## config.mk

```make
export PLATFORM = asap7
export DESIGN_NAME = fifo_wr_arbiter
export DESIGN_NICKNAME = d
export VERILOG_FILES = /design/src/rtl/shared_pkg.sv /design/src/rtl/rr_pick.sv /design/src/rtl/fifo_wr_arbiter.sv
export SDC_FILE = /design/constraint.sdc
export NUM_CORES = 1
export LEC_CHECK = 0
export ABC_AREA = 1
export BUFFER_PORTS_ARGS = -buffer_cell BUFx2_ASAP7_75t_R
export CAP_MARGIN = 15
export CORE_MARGIN = 1
export CORE_UTILIZATION = 34
export CORNER = TC
export DETAILED_ROUTE_END_ITERATION = 12
export PLACE_DENSITY = 0.6
export SLEW_MARGIN = 20
export SYNTH_ARGS = -nofsm -noshare
export SYNTH_HDL_FRONTEND = slang
export SYNTH_SLANG_ARGS = --single-unit
```

## constraint.sdc

```tcl
# times in ps, capacitances in fF
create_clock -name clk -period 920 [get_ports clk]
set_clock_uncertainty 10 [all_clocks]
set_input_delay 46 -clock clk [delete_from_list [all_inputs] [get_ports clk]]
set_output_delay 46 -clock clk [all_outputs]
set_load 0.5 [all_outputs]
```

## src/rtl/shared_pkg.sv

```systemverilog
// Shared FIFO geometry and arbiter state type for the FIFO write-arbiter slice.
package shared_pkg;

    localparam int unsigned FIFO_WIDTH = 16;
    localparam int unsigned FIFO_DEPTH = 8;

    typedef enum logic {
        IDLE  = 1'b0,
        BURST = 1'b1
    } arb_state_e;

endpackage

```

## src/rtl/rr_pick.sv

```systemverilog
// Combinational round-robin pick: first requester at or after rr_ptr, scanning upward with wrap.
module rr_pick #(
    parameter int unsigned NUM_REQ = 4,
    parameter int unsigned PTR_W   = $clog2(NUM_REQ)
) (
    input  logic [NUM_REQ-1:0] req,
    input  logic [PTR_W-1:0]   rr_ptr,
    output logic [NUM_REQ-1:0] winner,
    output logic [PTR_W-1:0]   idx
);

    logic             found;
    logic [PTR_W-1:0] pos;

    always_comb begin
        winner = '0;
        idx    = '0;
        found  = 1'b0;
        pos    = '0;
        for (int unsigned k = 0; k < NUM_REQ; k++) begin
            pos = PTR_W'((32'(rr_ptr) + k) % NUM_REQ);
            if (!found && req[pos]) begin
                found       = 1'b1;
                winner[pos] = 1'b1;
                idx         = pos;
            end
        end
    end

endmodule

```

## src/rtl/fifo_wr_arbiter.sv

```systemverilog
// Round-robin burst arbiter funnelling NUM_REQ writers into one FIFO write port.
module fifo_wr_arbiter
    import shared_pkg::*;
#(
    parameter int unsigned NUM_REQ   = 4,
    parameter int unsigned BURST_LEN = 4
) (
    input  logic                          clk,
    input  logic                          rst_n,
    input  logic [NUM_REQ-1:0]            req,
    input  logic [NUM_REQ*FIFO_WIDTH-1:0] req_data,
    output logic [NUM_REQ-1:0]            gnt,
    output logic                          wr_en,
    output logic [FIFO_WIDTH-1:0]         data_in,
    input  logic                          full,
    input  logic                          almostfull,
    output logic [$clog2(NUM_REQ)-1:0]    owner,
    output logic                          busy
);

    localparam int unsigned PTR_W = $clog2(NUM_REQ);
    localparam int unsigned CNT_W = $clog2(BURST_LEN + 1);

    arb_state_e       state;
    logic [PTR_W-1:0] rr_ptr;
    logic [PTR_W-1:0] pick_idx;
    logic [PTR_W-1:0] acc_idx;
    logic [NUM_REQ-1:0] pick_gnt;
    logic [CNT_W-1:0] beat_cnt;
    logic             block;
    logic             accept;
    logic             last_beat;

    function automatic logic [PTR_W-1:0] wrap_inc(input logic [PTR_W-1:0] i);
        return (32'(i) == NUM_REQ - 1) ? '0 : i + 1'b1;
    endfunction

    rr_pick #(
        .NUM_REQ (NUM_REQ),
        .PTR_W   (PTR_W)
    ) u_pick (
        .req    (req),
        .rr_ptr (rr_ptr),
        .winner (pick_gnt),
        .idx    (pick_idx)
    );

    // almostfull alone is not enough: the write registered last cycle is not yet in the flags
    assign block     = full | (almostfull & wr_en);
    assign accept    = |(gnt & req);
    assign acc_idx   = (state == IDLE) ? pick_idx : owner;
    assign last_beat = (32'(beat_cnt) + 1 == BURST_LEN);
    assign busy      = (state == BURST);

    always_comb begin
        gnt = '0;
        if (rst_n && !block) begin
            if (state == IDLE) begin
                gnt = pick_gnt;
            end else if (req[owner]) begin
                gnt[owner] = 1'b1;
            end
        end
    end

    always_ff @(posedge clk or negedge rst_n) begin
        if (!rst_n) begin
            state    <= IDLE;
            rr_ptr   <= '0;
            owner    <= '0;
            beat_cnt <= '0;
            wr_en    <= 1'b0;
            data_in  <= '0;
        end else begin
            wr_en <= accept;
            if (accept) begin
                data_in <= req_data[32'(acc_idx) * FIFO_WIDTH +: FIFO_WIDTH];
            end
            case (state)
                IDLE: begin
                    if (accept) begin
                        owner    <= pick_idx;
                        beat_cnt <= CNT_W'(1);
                        if (BURST_LEN > 1) begin
                            state <= BURST;
                        end else begin
                            rr_ptr <= wrap_inc(pick_idx);
                        end
                    end
                end
                BURST: begin
                    if (!req[owner]) begin
                        state  <= IDLE;
                        rr_ptr <= wrap_inc(owner);
                    end else if (accept) begin
                        beat_cnt <= beat_cnt + 1'b1;
                        if (last_beat) begin
                            state  <= IDLE;
                            rr_ptr <= wrap_inc(owner);
                        end
                    end
                end
            endcase
        end
    end

endmodule

```

==> flow_results.xml, run 1 <==
<?xml version="1.0" encoding="UTF-8"?>
<metrics>
  <group name="critical_path">
    <metric name="cp.arrival" unit="ps">694</metric>
    <metric name="nature_of_the_critical_path_startpoint" unit="">register</metric>
    <metric name="critPathRequiredTime" unit="ps">948</metric>
    <metric name="crit_fanout" unit="">39</metric>
    <metric name="timing.critical_path.slowest_stage_cell" unit="">DFFASRHQNx1_ASAP7_75t_R</metric>
    <metric name="r2r.worst_path.cells" unit="">13</metric>
    <metric name="worstPathCellList" unit="">INVx2 &gt; NOR2x1 &gt; NOR2x1 &gt; NOR2x2 &gt; OAI21x1 &gt; NOR2x2 &gt; NOR3x1 &gt; OAI21x1 &gt; BUFx6f &gt; AND3x1 &gt; OA21x2 &gt; NOR2x1 &gt; AOI21x1</metric>
    <metric name="timing.rr.start" unit="">rr_ptr[0]</metric>
    <metric name="worstSetupPathType" unit="">reg -&gt; reg</metric>
    <metric name="crit_path_end_kind" unit="">register</metric>
    <metric name="regToRegSetupSlack" unit="ps">254</metric>
    <metric name="crit_path_frequent_cell" unit="">NOR2x1_ASAP7_75t_R</metric>
    <metric name="ff_to_ff_end" unit="">data_in[5]</metric>
    <metric name="critical-path-top-delay-family" unit="">simple AND/OR/NAND/NOR gates</metric>
    <metric name="critical_path.n_buffers_inverters" unit="">2</metric>
    <metric name="critical_path.max_stage_delay" unit="ps">148</metric>
  </group>
  <group name="sta">
    <metric name="setup_tns" unit="ps">0</metric>
    <metric name="worst_slack" unit="ps">254</metric>
    <metric name="tightestPinTransition" unit="ps">217</metric>
    <metric name="hold_viol_final" unit="">0</metric>
    <metric name="max_clock_freq" unit="MHz">1500</metric>
    <metric name="hold-worst-slack" unit="ps">9.37</metric>
    <metric name="maxSlewViolCount" unit="">0</metric>
    <metric name="rsz0062_at_grt" unit="">no</metric>
    <metric name="setup_viol_count_final" unit="">0</metric>
    <metric name="period_minus_slack" unit="ps">666</metric>
    <metric name="post-route-period-util" unit="%">72.4</metric>
    <metric name="slew-limit-headroom" unit="%">32.3</metric>
  </group>
  <group name="synthesis">
    <metric name="yosys.area.top_type_share" unit="%">22.2</metric>
    <metric name="synth.distinct_cells" unit="">26</metric>
    <metric name="netlist_top_cells_area" unit="">DFFASRHQNx1_ASAP7_75t_R 22%, AOI21x1_ASAP7_75t_R 17%, NOR2x1_ASAP7_75t_R 13%</metric>
    <metric name="synth_xor_xnor_area_share" unit="%">1.16</metric>
    <metric name="post_synthesis_share_of_cell_area_spent_on_and_or_nand_and_nor_gates" unit="%">30.5</metric>
    <metric name="synth_seq_cells" unit="">25</metric>
    <metric name="synth-main-ff-cell" unit="">DFFASRHQNx1_ASAP7_75t_R</metric>
    <metric name="yosys.area_share.adder" unit="%">0</metric>
    <metric name="synthTopCellsByCount" unit="">69 x INVx1_ASAP7_75t_R, 64 x AOI21x1_ASAP7_75t_R, 63 x NOR2x1_ASAP7_75t_R, 36 x AND3x1_ASAP7_75t_R, 36 x OA21x2_ASAP7_75t_R</metric>
    <metric name="syn-mean-instance-area" unit="um^2">0.109</metric>
    <metric name="synth_compound_area_share" unit="%">33.2</metric>
    <metric name="yosysMostFrequentCell" unit="">INVx1_ASAP7_75t_R</metric>
    <metric name="yosysWarningCount" unit="">1</metric>
    <metric name="postSynthCellCount" unit="">392</metric>
    <metric name="postSynth.asyncResetShare" unit="%">100</metric>
    <metric name="yosys.area.top_type" unit="">DFFASRHQNx1_ASAP7_75t_R</metric>
    <metric name="yosysSeqAreaShare" unit="%">22.2</metric>
    <metric name="syn_area" unit="um^2">42.7</metric>
    <metric name="synth_comb_area_leader" unit="">compound AO/OA/AOI/OAI gates</metric>
  </group>
  <group name="routing">
    <metric name="antenna_left" unit="">0</metric>
    <metric name="wire_per_inst" unit="um">1.52</metric>
    <metric name="top_layer" unit="">M5</metric>
    <metric name="drt-total-wl" unit="um">879</metric>
    <metric name="dr_wl_m4" unit="um">84</metric>
    <metric name="drtPass1Iterations" unit="">2</metric>
    <metric name="route.detailed.vias_per_inst" unit="">5.77</metric>
    <metric name="dr_total_vias" unit="">3330</metric>
    <metric name="count_of_routing_violations_after_the_opening_detailed_route_iteration" unit="">37</metric>
    <metric name="wl_m3" unit="um">393</metric>
    <metric name="drt_drc_violations_left" unit="">0</metric>
    <metric name="m2_length" unit="um">379</metric>
  </group>
  <group name="floorplan">
    <metric name="dieWidth" unit="um">13.2</metric>
    <metric name="io_pins" unit="">96</metric>
    <metric name="dieArea" unit="um^2">175</metric>
    <metric name="start_util" unit="%">34.5</metric>
    <metric name="row_count" unit="">41</metric>
    <metric name="chipHeight" unit="um">13.2</metric>
    <metric name="coreArea" unit="um^2">124</metric>
  </group>
  <group name="placed_design">
    <metric name="placedInstanceArea" unit="um^2">51.2</metric>
    <metric name="placedCellCount" unit="">572</metric>
    <metric name="gp_congestion" unit="">0.532</metric>
    <metric name="dp.final_hpwl" unit="um">753</metric>
    <metric name="place.port_buffers" unit="">95</metric>
    <metric name="dp_slack" unit="ps">253</metric>
  </group>
  <group name="cts">
    <metric name="clock_tree.root_cell" unit="">BUFx4_ASAP7_75t_R</metric>
    <metric name="holdBufCountCts" unit="">1</metric>
    <metric name="path_clk_slew" unit="ps">28</metric>
    <metric name="clock_latency" unit="ps">56</metric>
    <metric name="clock_tree_from_tritoncts" unit="">built</metric>
    <metric name="cts_repair_resize_count" unit="">0</metric>
    <metric name="cts.sinks" unit="">25</metric>
    <metric name="post-cts-setup-buffer-count" unit="">0</metric>
    <metric name="clock_h_tree_levels" unit="">1</metric>
    <metric name="cts-root-to-sink-buffers" unit="">2</metric>
    <metric name="cts-buffers-inserted" unit="">3</metric>
  </group>
  <group name="global_route">
    <metric name="grt_ovf" unit="">0</metric>
    <metric name="grt_first_pass_wirelength" unit="um">1500</metric>
    <metric name="grt_pass1_vias" unit="">3268</metric>
    <metric name="global_route.usage.total" unit="%">6.30</metric>
    <metric name="grt_start_max_net_pins" unit="">65</metric>
  </group>
  <group name="layout">
    <metric name="finalCoreUtilization" unit="%">41.8</metric>
    <metric name="finalNonFillerCells" unit="">577</metric>
    <metric name="post_route_cells_drive_above_1_share" unit="%">31.5</metric>
    <metric name="final_net_count" unit="">568</metric>
    <metric name="stdcell_area" unit="um^2">51.7</metric>
    <metric name="antenna_cells_inserted" unit="">0</metric>
    <metric name="area_growth" unit="%">21.1</metric>
  </group>
  <group name="job">
    <metric name="max_cap_viol_count" unit="">0</metric>
  </group>
  <group name="power_and_ir_drop">
    <metric name="p_total" unit="mW">0.441</metric>
    <metric name="cellPowerDensity" unit="nW/um^2">8520</metric>
    <metric name="ir_drop" unit="mV">2.69</metric>
    <metric name="power_leakage" unit="nW">35.3</metric>
  </group>
  <group name="hold_path">
    <metric name="worstHoldPathType" unit="">in -&gt; async</metric>
  </group>
  <group name="outcome">
    <metric name="outcome" unit="">finished clean</metric>
  </group>
</metrics>
layer usage:
layer / vias to the layer above / track usage [%]
M6: 0 / 0
M1: 1430 / -
M7: - / 0
M2: 1727 / 15.1
M5: 0 / 1.59
M3: 147 / 11.6
M4: 26 / 2.62
worst reg2reg max path, stage by stage, from the launching register on:
cell and delay, ps:
DFFASRHQNx1_ASAP7_75t_R 148, INVx2_ASAP7_75t_R 48, NOR2x1_ASAP7_75t_R 35, NOR2x1_ASAP7_75t_R 29
NOR2x2_ASAP7_75t_R 21, OAI21x1_ASAP7_75t_R 39, NOR2x2_ASAP7_75t_R 33, NOR3x1_ASAP7_75t_R 26
OAI21x1_ASAP7_75t_R 102, BUFx6f_ASAP7_75t_R 66, AND3x1_ASAP7_75t_R 45, OA21x2_ASAP7_75t_R 23
NOR2x1_ASAP7_75t_R 13, AOI21x1_ASAP7_75t_R 12
area by class of cell:
cell class	instances	area, um^2
inverter	72	3.21
sequential	25	9.48
fill	709	72.0
clock buffer	4	0.510
tap	82	2.39
tie	25	1.09
multi-input combinational	270	27.7
timing repair buffer	99	7.32
cells in the final DEF, fill, tap and decap left out:
cell / instances
NOR3x1_ASAP7_75t_R: 5
NOR2x2_ASAP7_75t_R: 3
OR3x1_ASAP7_75t_R: 1
NAND3x1_ASAP7_75t_R: 2
INVx2_ASAP7_75t_R: 2
BUFx2_ASAP7_75t_R: 96
NAND3x2_ASAP7_75t_R: 1
AO21x1_ASAP7_75t_R: 8
TIEHIx1_ASAP7_75t_R: 25
BUFx6f_ASAP7_75t_R: 1
INVx3_ASAP7_75t_R: 1
OAI22x1_ASAP7_75t_R: 1
INVx1_ASAP7_75t_R: 69
AOI21x1_ASAP7_75t_R: 64
DFFASRHQNx1_ASAP7_75t_R: 25
XOR2x2_ASAP7_75t_R: 1
AND2x2_ASAP7_75t_R: 8
AND3x1_ASAP7_75t_R: 36
XOR2x1_ASAP7_75t_R: 1
NAND2x1_ASAP7_75t_R: 20
OAI21x1_ASAP7_75t_R: 19
BUFx3_ASAP7_75t_R: 2
NOR2x1_ASAP7_75t_R: 63
XNOR2x2_ASAP7_75t_R: 1
BUFx4_ASAP7_75t_R: 3
OA21x2_ASAP7_75t_R: 36
BUFx10_ASAP7_75t_R: 1
power by group:
group / switching (mW) / leakage, nW / internal [mW]
logic: 0.199 / 30.2 / 0.147
registers: 0.0167 / 4.46 / 0.0576
clock network: 0.00984 / 0.665 / 0.0105
cell families (layout without fill, tap and decap cells):
kind of cell,count (synthesis),count (layout)
simple gates,139,139
compound gates,128,128
buf+inv,96,175
flops,25,25
xor+xnor,3,3
other cells,1,25
worst max-delay path by stage:
stage                  end       from  depth (start not counted)
5_1_grt         data_in[5]  rr_ptr[0]                         13
3_3_place_gp    data_in[3]  rr_ptr[0]                         13
2_1_floorplan  data_in[10]  rr_ptr[0]                         13
6_report        data_in[5]  rr_ptr[0]                         13
4_1_cts         data_in[5]  rr_ptr[0]                         13
3_5_place_dp    data_in[5]  rr_ptr[0]                         13
registers in the layout (all words and copies together), names as in the netlist:
register  count
busy          1
wr_en         1
data_in      16
beat_cnt      3
owner         2
rr_ptr        2
No activity file was read; power rests on OpenSTA's default activity.
==> run 2: changes to the inputs <==
--- a/config.mk
+++ b/config.mk
@@ -5,14 +5,14 @@
 export SDC_FILE = /design/constraint.sdc
 export NUM_CORES = 1
 export LEC_CHECK = 0
-export ABC_AREA = 1
+export ABC_AREA = 0
 export BUFFER_PORTS_ARGS = -buffer_cell BUFx2_ASAP7_75t_R
 export CAP_MARGIN = 15
 export CORE_MARGIN = 1
 export CORE_UTILIZATION = 34
 export CORNER = TC
 export DETAILED_ROUTE_END_ITERATION = 12
-export PLACE_DENSITY = 0.6
+export PLACE_DENSITY = 0.65
 export SLEW_MARGIN = 20
 export SYNTH_ARGS = -nofsm -noshare
 export SYNTH_HDL_FRONTEND = slang
==> constraint.sdc (replaced) <==
# times in ps, capacitances in fF
create_clock -name clk -period 590 [get_ports clk]
set_clock_uncertainty 10 [all_clocks]
set_input_delay 29.5 -clock clk [delete_from_list [all_inputs] [get_ports clk]]
set_output_delay 29.5 -clock clk [all_outputs]
set_load 0.5 [all_outputs]
==> run 2 against run 1 <==
  * The run now ends with negative hold slack unresolved
  * Synthesized cell count down 37%
  * Sequential power up 55%
  * Core utilization up 2.3 points
  * Register-to-register slack worse by 130 ps
  * Power down 2.7%
  * Via count down 17%
  * Worst setup slack worse by 130 ps
  * Final cell count down 25%
  * Largest cell class unchanged
  * Critical path depth down 4
  * Global-route usage up 0.41 points
==> flow_results.xml, run 2 <==
<?xml version="1.0" encoding="UTF-8"?>
<metrics>
  <group name="outcome">
    <metric name="outcome" unit="">finished with violations</metric>
    <metric name="violations" unit="">negative hold slack</metric>
  </group>
  <group name="layout">
    <metric name="largest_register_ffs" unit="">16</metric>
    <metric name="largest-register" unit="">data_in</metric>
    <metric name="largest_registers_in_the_final_layout" unit="">data_in (16), beat_cnt (3)</metric>
    <metric name="finalCoreUtilization" unit="%">44.1</metric>
    <metric name="fillerInstances" unit="">487</metric>
    <metric name="area_growth" unit="%">28.3</metric>
    <metric name="layout.cells.most_common_list" unit="">112 x BUFx2_ASAP7_75t_R, 36 x AND3x1_ASAP7_75t_R, 32 x AOI211x1_ASAP7_75t_R</metric>
    <metric name="most_common_library_cell_in_the_layout_ignoring_fill_and_taps" unit="">BUFx2_ASAP7_75t_R</metric>
    <metric name="antenna_cells_inserted" unit="">0</metric>
    <metric name="final_net_count" unit="">435</metric>
    <metric name="post_route_cells_drive_above_1_share" unit="%">40.9</metric>
    <metric name="stdcell_area" unit="um^2">41.9</metric>
  </group>
  <group name="critical_path">
    <metric name="r2r.worst_path.cells" unit="">9</metric>
    <metric name="nature_of_the_critical_path_startpoint" unit="">register</metric>
    <metric name="cp.arrival" unit="ps">489</metric>
    <metric name="regToRegSetupSlack" unit="ps">127</metric>
    <metric name="critical_path.max_stage_delay" unit="ps">96</metric>
    <metric name="timing.critical_path.slowest_stage_cell" unit="">DFFASRHQNx1_ASAP7_75t_R</metric>
    <metric name="worstSetupPathType" unit="">reg -&gt; reg</metric>
    <metric name="timing.rr.start" unit="">rr_ptr[1]</metric>
    <metric name="crit_path_end_kind" unit="">register</metric>
    <metric name="critPathRequiredTime" unit="ps">616</metric>
    <metric name="worstPathCellList" unit="">INVx2 &gt; AO21x1 &gt; AO221x2 &gt; NAND2x1 &gt; BUFx3 &gt; AOI211x1 &gt; OR3x1 &gt; BUFx2 &gt; OAI21x1</metric>
    <metric name="critical-path-top-delay-family" unit="">compound AO/OA/AOI/OAI gates</metric>
    <metric name="crit_fanout" unit="">33</metric>
    <metric name="critical_path.n_buffers_inverters" unit="">3</metric>
    <metric name="ff_to_ff_end" unit="">data_in[12]</metric>
  </group>
  <group name="placed_design">
    <metric name="dp.final_hpwl" unit="um">604</metric>
    <metric name="placedInstanceArea" unit="um^2">40.5</metric>
    <metric name="place.port_buffers" unit="">95</metric>
    <metric name="gp_congestion" unit="">0.568</metric>
    <metric name="dp_slack" unit="ps">146</metric>
  </group>
  <group name="power_and_ir_drop">
    <metric name="cellPowerDensity" unit="nW/um^2">10200</metric>
    <metric name="power_leakage" unit="nW">26.6</metric>
    <metric name="ir_drop" unit="mV">2.74</metric>
  </group>
  <group name="sta">
    <metric name="setup_viol_count_final" unit="">0</metric>
    <metric name="max_clock_freq" unit="MHz">2160</metric>
    <metric name="hold_viol_final" unit="">5</metric>
    <metric name="setup_tns" unit="ps">0</metric>
    <metric name="maxSlewViolCount" unit="">0</metric>
    <metric name="tightestPinTransition" unit="ps">180</metric>
    <metric name="period_minus_slack" unit="ps">463</metric>
    <metric name="worst_slack" unit="ps">127</metric>
    <metric name="hold-worst-slack" unit="ps">-0.584</metric>
    <metric name="rsz0062_at_grt" unit="">no</metric>
    <metric name="post-route-period-util" unit="%">78.4</metric>
    <metric name="slew-limit-headroom" unit="%">43.8</metric>
  </group>
  <group name="synthesis">
    <metric name="synth.distinct_cells" unit="">36</metric>
    <metric name="syn_area" unit="um^2">32.7</metric>
    <metric name="postSynth.asyncResetShare" unit="%">100</metric>
    <metric name="synth-main-ff-cell" unit="">DFFASRHQNx1_ASAP7_75t_R</metric>
    <metric name="synthTopCellsByCount" unit="">36 x AND3x1_ASAP7_75t_R, 32 x AOI211x1_ASAP7_75t_R, 27 x INVx1_ASAP7_75t_R, 25 x DFFASRHQNx1_ASAP7_75t_R, 20 x OR3x1_ASAP7_75t_R</metric>
    <metric name="netlist_top_cells_area" unit="">DFFASRHQNx1_ASAP7_75t_R 29%, AOI211x1_ASAP7_75t_R 17%, AND3x1_ASAP7_75t_R 9.6%</metric>
    <metric name="yosys.area.top_type_share" unit="%">29.0</metric>
    <metric name="syn-mean-instance-area" unit="um^2">0.133</metric>
    <metric name="yosysSeqAreaShare" unit="%">29.0</metric>
    <metric name="yosysMostFrequentCell" unit="">AND3x1_ASAP7_75t_R</metric>
    <metric name="yosys.area.top_type" unit="">DFFASRHQNx1_ASAP7_75t_R</metric>
    <metric name="synth_seq_cells" unit="">25</metric>
    <metric name="postSynthCellCount" unit="">246</metric>
    <metric name="yosysWarningCount" unit="">1</metric>
  </group>
  <group name="routing">
    <metric name="dr_total_vias" unit="">2749</metric>
    <metric name="antenna_left" unit="">0</metric>
    <metric name="route.detailed.vias_per_inst" unit="">6.33</metric>
    <metric name="drtPass1Iterations" unit="">2</metric>
    <metric name="drt_drc_violations_left" unit="">0</metric>
    <metric name="count_of_routing_violations_after_the_opening_detailed_route_iteration" unit="">44</metric>
    <metric name="wire_per_inst" unit="um">1.79</metric>
    <metric name="drt-total-wl" unit="um">779</metric>
  </group>
  <group name="global_route">
    <metric name="grt_pass1_vias" unit="">2814</metric>
    <metric name="grt_ovf" unit="">0</metric>
    <metric name="grt_first_pass_wirelength" unit="um">1240</metric>
    <metric name="grt_start_max_net_pins" unit="">34</metric>
    <metric name="global_route.usage.total" unit="%">6.71</metric>
  </group>
  <group name="cts">
    <metric name="path_clk_slew" unit="ps">44</metric>
    <metric name="clock_latency" unit="ps">51</metric>
    <metric name="cts-root-to-sink-buffers" unit="">2</metric>
    <metric name="cts.sinks" unit="">25</metric>
    <metric name="clock_tree_from_tritoncts" unit="">built</metric>
    <metric name="clock_tree.root_cell" unit="">BUFx2_ASAP7_75t_R</metric>
    <metric name="cts-buffers-inserted" unit="">3</metric>
    <metric name="post-cts-setup-buffer-count" unit="">0</metric>
    <metric name="clock_h_tree_levels" unit="">1</metric>
  </group>
  <group name="floorplan">
    <metric name="io_pins" unit="">96</metric>
    <metric name="coreArea" unit="um^2">95.0</metric>
    <metric name="dieWidth" unit="um">11.8</metric>
    <metric name="start_util" unit="%">34.4</metric>
    <metric name="row_count" unit="">36</metric>
    <metric name="chipHeight" unit="um">11.8</metric>
    <metric name="dieArea" unit="um^2">139</metric>
  </group>
  <group name="hold_path">
    <metric name="worstHoldPathType" unit="">in -&gt; reg</metric>
    <metric name="worst_hold_startpoint" unit="">req_data[58]</metric>
    <metric name="hold_path_end" unit="">data_in[10]</metric>
    <metric name="whs_path_depth" unit="">4</metric>
  </group>
  <group name="job">
    <metric name="max_cap_viol_count" unit="">0</metric>
  </group>
</metrics>
-- run 2: timing repair --
| action | in CTS | in global routing |
|---|---|---|
| resized for setup | 0 | 0 |
| hold buffers | 12 | 2 |
| hold endpoints to repair | 32 | 2 |
-- run 2: worst max-delay path by stage --
| stage | start | to | slack, ps | depth (start not counted) |
|---|---|---|---|---|
| 2_1_floorplan | rr_ptr[1] | data_in[0] | 259 | 9 |
| 3_3_place_gp | rst_n | beat_cnt[1] | 150 | 8 |
| 3_5_place_dp | rst_n | beat_cnt[1] | 146 | 8 |
| 4_1_cts | rr_ptr[1] | data_in[12] | 135 | 9 |
| 5_1_grt | rr_ptr[1] | data_in[11] | 113 | 9 |
| 6_report | rr_ptr[1] | data_in[12] | 127 | 9 |
-- run 2: through the flow --
step	power (mW)	instances	hold slack, ps
after floorplan	0.369	270	-1.66
after global placement	0.399	416	40.6
after detailed placement	0.401	416	40.7
after CTS	0.431	432	0.0779
after global routing	0.449	434	0.140
final	0.429	434	-0.584
-- run 2: cell families after synthesis --
kind of cell,Yosys count,share of synthesized area [%]
compound gates,90,37.6
buf+inv,54,11.8
xor+xnor,1,0.491
simple gates,75,20.9
other cells,1,0.134
flops,25,29.0
-- run 2: routing by layer --
layer / up-vias / wire, um / global-route usage (%)
M3: 175 / 392 / 14.9
M7: - / 0 / 0
M1: 1092 / - / -
M2: 1418 / 264 / 13.3
M6: 0 / 0 / 0
M5: 0 / 53 / 1.87
M4: 64 / 69 / 2.41
-- run 2: power by group --
part / total (mW) / internal [mW] / switching [mW]
logic: 0.286 / 0.127 / 0.159
registers: 0.115 / 0.0865 / 0.0289
clock network: 0.0277 / 0.0124 / 0.0153
-- run 2: final cells by class --
| cell class | instances | area [um^2] | share of cell area (%) |
|---|---|---|---|
| Tie cell | 25 | 1.09 | 2.61 |
| Multi-Input combinational cell | 166 | 19.3 | 46.0 |
| Inverter | 31 | 1.43 | 3.41 |
| Timing Repair Buffer | 111 | 8.12 | 19.4 |
| Sequential cell | 25 | 9.48 | 22.6 |
| Tap cell | 72 | 2.10 | 5.01 |
| Clock buffer | 4 | 0.423 | 1.01 |
-- run 2: worst register-to-register path: cells and delay by family (launching register included) --
kind	cells	stage delay, ps
flops	1	96
simple gates	2	62
compound gates	4	167
buf+inv	3	113
==> run 3: changes to the inputs <==
--- a/config.mk
+++ b/config.mk
@@ -5,14 +5,14 @@
 export SDC_FILE = /design/constraint.sdc
 export NUM_CORES = 1
 export LEC_CHECK = 0
-export ABC_AREA = 0
+export ABC_AREA = 1
 export BUFFER_PORTS_ARGS = -buffer_cell BUFx2_ASAP7_75t_R
 export CAP_MARGIN = 15
 export CORE_MARGIN = 1
 export CORE_UTILIZATION = 34
 export CORNER = TC
 export DETAILED_ROUTE_END_ITERATION = 12
-export PLACE_DENSITY = 0.65
+export PLACE_DENSITY = 0.62
 export SLEW_MARGIN = 20
 export SYNTH_ARGS = -nofsm -noshare
 export SYNTH_HDL_FRONTEND = slang
==> constraint.sdc (replaced) <==
# times in ps, capacitances in fF
create_clock -name clk -period 390 [get_ports clk]
set_clock_uncertainty 10 [all_clocks]
set_input_delay 19.5 -clock clk [delete_from_list [all_inputs] [get_ports clk]]
set_output_delay 19.5 -clock clk [all_outputs]
set_load 0.5 [all_outputs]
==> run 3 against run 2 <==
  * The run ends with negative setup slack unresolved
  * Clock power increased by 42%
  * Global-route usage is 0.27 points higher
  * Via count is 34% higher
  * Maximum frequency up 11%
  * First-iteration DRC count fell by 6.8%
  * Count of clock-buffer cells in the layout did not move
  * Highest routed layer unchanged
  * Hold slack better by 7.2 ps
  * Core utilization increased by 4.7 points
  * Final cell count is 49% higher
  * Critical path depth rose by 6
  * Worst setup slack worse by 150 ps
  * Critical endpoint is now data_in[4]
==> flow_results.xml, run 3 (synthesis results as in run 1) <==
<?xml version="1.0" encoding="UTF-8"?>
<metrics>
  <group name="cts">
    <metric name="clock_h_tree_levels" unit="">1</metric>
    <metric name="cts-root-to-sink-buffers" unit="">2</metric>
    <metric name="clock_tree.root_cell" unit="">BUFx4_ASAP7_75t_R</metric>
    <metric name="clock_latency" unit="ps">54</metric>
    <metric name="clock_tree_from_tritoncts" unit="">built</metric>
    <metric name="cts-buffers-inserted" unit="">3</metric>
    <metric name="cts.sinks" unit="">25</metric>
    <metric name="path_clk_slew" unit="ps">26</metric>
  </group>
  <group name="floorplan">
    <metric name="chipHeight" unit="um">13.2</metric>
    <metric name="dieArea" unit="um^2">175</metric>
    <metric name="dieWidth" unit="um">13.2</metric>
    <metric name="coreArea" unit="um^2">124</metric>
    <metric name="io_pins" unit="">96</metric>
    <metric name="start_util" unit="%">34.5</metric>
    <metric name="row_count" unit="">41</metric>
  </group>
  <group name="routing">
    <metric name="drt_drc_violations_left" unit="">0</metric>
    <metric name="dr_total_vias" unit="">3678</metric>
    <metric name="drtPass1Iterations" unit="">3</metric>
    <metric name="wire_per_inst" unit="um">1.54</metric>
    <metric name="m2_length" unit="um">397</metric>
    <metric name="route.detailed.vias_per_inst" unit="">5.69</metric>
    <metric name="count_of_routing_violations_after_the_opening_detailed_route_iteration" unit="">41</metric>
    <metric name="dr_wl_m4" unit="um">104</metric>
    <metric name="drt-total-wl" unit="um">994</metric>
    <metric name="wl_m3" unit="um">466</metric>
    <metric name="antenna_left" unit="">0</metric>
  </group>
  <group name="sta">
    <metric name="maxSlewViolCount" unit="">0</metric>
    <metric name="worst_slack" unit="ps">-25.0</metric>
    <metric name="period_minus_slack" unit="ps">415</metric>
    <metric name="hold-worst-slack" unit="ps">6.58</metric>
    <metric name="max_clock_freq" unit="MHz">2410</metric>
    <metric name="hold_viol_final" unit="">0</metric>
    <metric name="rsz0062_at_grt" unit="">yes</metric>
    <metric name="tightestPinTransition" unit="ps">116</metric>
    <metric name="slew-limit-headroom" unit="%">63.7</metric>
    <metric name="setup_viol_count_final" unit="">26</metric>
    <metric name="setup_tns" unit="ps">-433</metric>
    <metric name="post-route-period-util" unit="%">106</metric>
  </group>
  <group name="global_route">
    <metric name="grt_start_max_net_pins" unit="">65</metric>
    <metric name="grt_pass1_vias" unit="">3556</metric>
    <metric name="global_route.usage.total" unit="%">6.98</metric>
    <metric name="grt_first_pass_wirelength" unit="um">1650</metric>
    <metric name="grt_ovf" unit="">0</metric>
  </group>
  <group name="placed_design">
    <metric name="dp.final_hpwl" unit="um">791</metric>
    <metric name="place.port_buffers" unit="">95</metric>
    <metric name="placedInstanceArea" unit="um^2">55.3</metric>
    <metric name="gp_congestion" unit="">0.545</metric>
    <metric name="placedCellCount" unit="">610</metric>
    <metric name="dp_slack" unit="ps">-24.7</metric>
  </group>
  <group name="critical_path">
    <metric name="crit_path_end_kind" unit="">register</metric>
    <metric name="cp.arrival" unit="ps">444</metric>
    <metric name="worstSetupPathType" unit="">reg -&gt; reg</metric>
    <metric name="crit_fanout" unit="">9</metric>
    <metric name="critPathRequiredTime" unit="ps">419</metric>
    <metric name="nature_of_the_critical_path_startpoint" unit="">register</metric>
  </group>
  <group name="layout">
    <metric name="stdcell_area" unit="um^2">60.4</metric>
    <metric name="largest-register" unit="">data_in</metric>
    <metric name="layout.cells.most_common_list" unit="">98 x BUFx2_ASAP7_75t_R, 67 x INVx1_ASAP7_75t_R, 64 x AOI21x1_ASAP7_75t_R</metric>
    <metric name="area_growth" unit="%">41.3</metric>
    <metric name="largest_registers_in_the_final_layout" unit="">data_in (16), beat_cnt (3)</metric>
    <metric name="fillerInstances" unit="">683</metric>
    <metric name="antenna_cells_inserted" unit="">0</metric>
    <metric name="final_net_count" unit="">637</metric>
    <metric name="finalNonFillerCells" unit="">646</metric>
    <metric name="post_route_cells_drive_above_1_share" unit="%">41.7</metric>
    <metric name="largest_register_ffs" unit="">16</metric>
    <metric name="most_common_library_cell_in_the_layout_ignoring_fill_and_taps" unit="">BUFx2_ASAP7_75t_R</metric>
  </group>
  <group name="power_and_ir_drop">
    <metric name="ir_drop" unit="mV">6.82</metric>
    <metric name="cellPowerDensity" unit="nW/um^2">22500</metric>
    <metric name="power_leakage" unit="nW">48.3</metric>
  </group>
  <group name="job">
    <metric name="max_cap_viol_count" unit="">0</metric>
  </group>
  <group name="outcome">
    <metric name="outcome" unit="">finished with violations</metric>
    <metric name="violations" unit="">negative setup slack</metric>
  </group>
  <group name="hold_path">
    <metric name="worstHoldPathType" unit="">in -&gt; reg</metric>
  </group>
</metrics>
[run 3: timing repair]
action                                 4_1_cts  5_1_grt
setup buffers                               13       14
cloned                                       3        0
hold buffers                                 2        0
setup endpoints to repair                   27       27
endpoints found under the hold margin       25        0
pin swaps                                   25       19
gates resized for setup                     25        8
[run 3: path summary, 6_finish.rpt]
| kind | from | to | slack, ps | cells after the start |
|---|---|---|---|---|
| min | req_data[59] | data_in[11] | 7 | 5 |
| max in group asynchronous | rst_n | data_in[15] | 331 | 4 |
| max | rr_ptr[0] | data_in[4] | -25 | 15 |
| min in group asynchronous | rst_n | beat_cnt[1] | 8 | 4 |
| min reg2reg | data_in[0] | data_in[0] | 60 | 3 |
| max reg2reg | rr_ptr[0] | data_in[4] | -25 | 15 |
[run 3: per-layer routing]
metal,share of wire [%],up-vias,track usage [%]
M4,10,30,2.67
M1,-,1568,-
M6,0,0,0
M7,0,-,0
M5,2.4,0,1.87
M2,40,1896,16.2
M3,47,184,13.4
[run 3: layout make-up]
class | count | area (um^2) | area share (%)
Clock buffer | 4 | 0.379 | 0.628
Inverter | 72 | 3.25 | 5.39
Multi-Input combinational cell | 270 | 28.2 | 46.7
Sequential cell | 25 | 9.48 | 15.7
Tap cell | 82 | 2.39 | 3.96
Tie cell | 25 | 1.09 | 1.81
Timing Repair Buffer | 168 | 15.6 | 25.9
[run 3: power by group]
| group | switching (mW) | internal, mW | leakage (nW) | total [mW] |
|---|---|---|---|---|
| registers | 0.0195 | 0.136 | 4.46 | 0.155 |
| clock network | 0.0226 | 0.0166 | 0.426 | 0.0392 |
| logic | 0.567 | 0.600 | 43.4 | 1.17 |
| total | 0.609 | 0.752 | 48.3 | 1.36 |
[run 3: through the flow]
stage	util [%]	power, mW
2_1_floorplan	-	0.937
3_3_place_gp	44.7	1.11
3_5_place_dp	44.7	1.12
4_1_cts	47.4	1.29
5_1_grt	48.8	1.42
6_report	48.8	1.36
[run 3: worst max-delay path: stages, from the launching register on]
cell and delay (ps):
DFFASRHQNx1_ASAP7_75t_R 63, BUFx6f_ASAP7_75t_R 28, BUFx3_ASAP7_75t_R 25, NOR2x1_ASAP7_75t_R 13, NOR2x1_ASAP7_75t_R 14, NOR2x1_ASAP7_75t_R 22
OAI21x1_ASAP7_75t_R 23, NOR2x2_ASAP7_75t_R 26, NOR3x1_ASAP7_75t_R 24, OAI21x1_ASAP7_75t_R 20, BUFx6f_ASAP7_75t_R 26, BUFx6f_ASAP7_75t_R 23
AND3x1_ASAP7_75t_R 26, OA21x2_ASAP7_75t_R 24, NOR2x1_ASAP7_75t_R 14, AOI21x1_ASAP7_75t_R 13
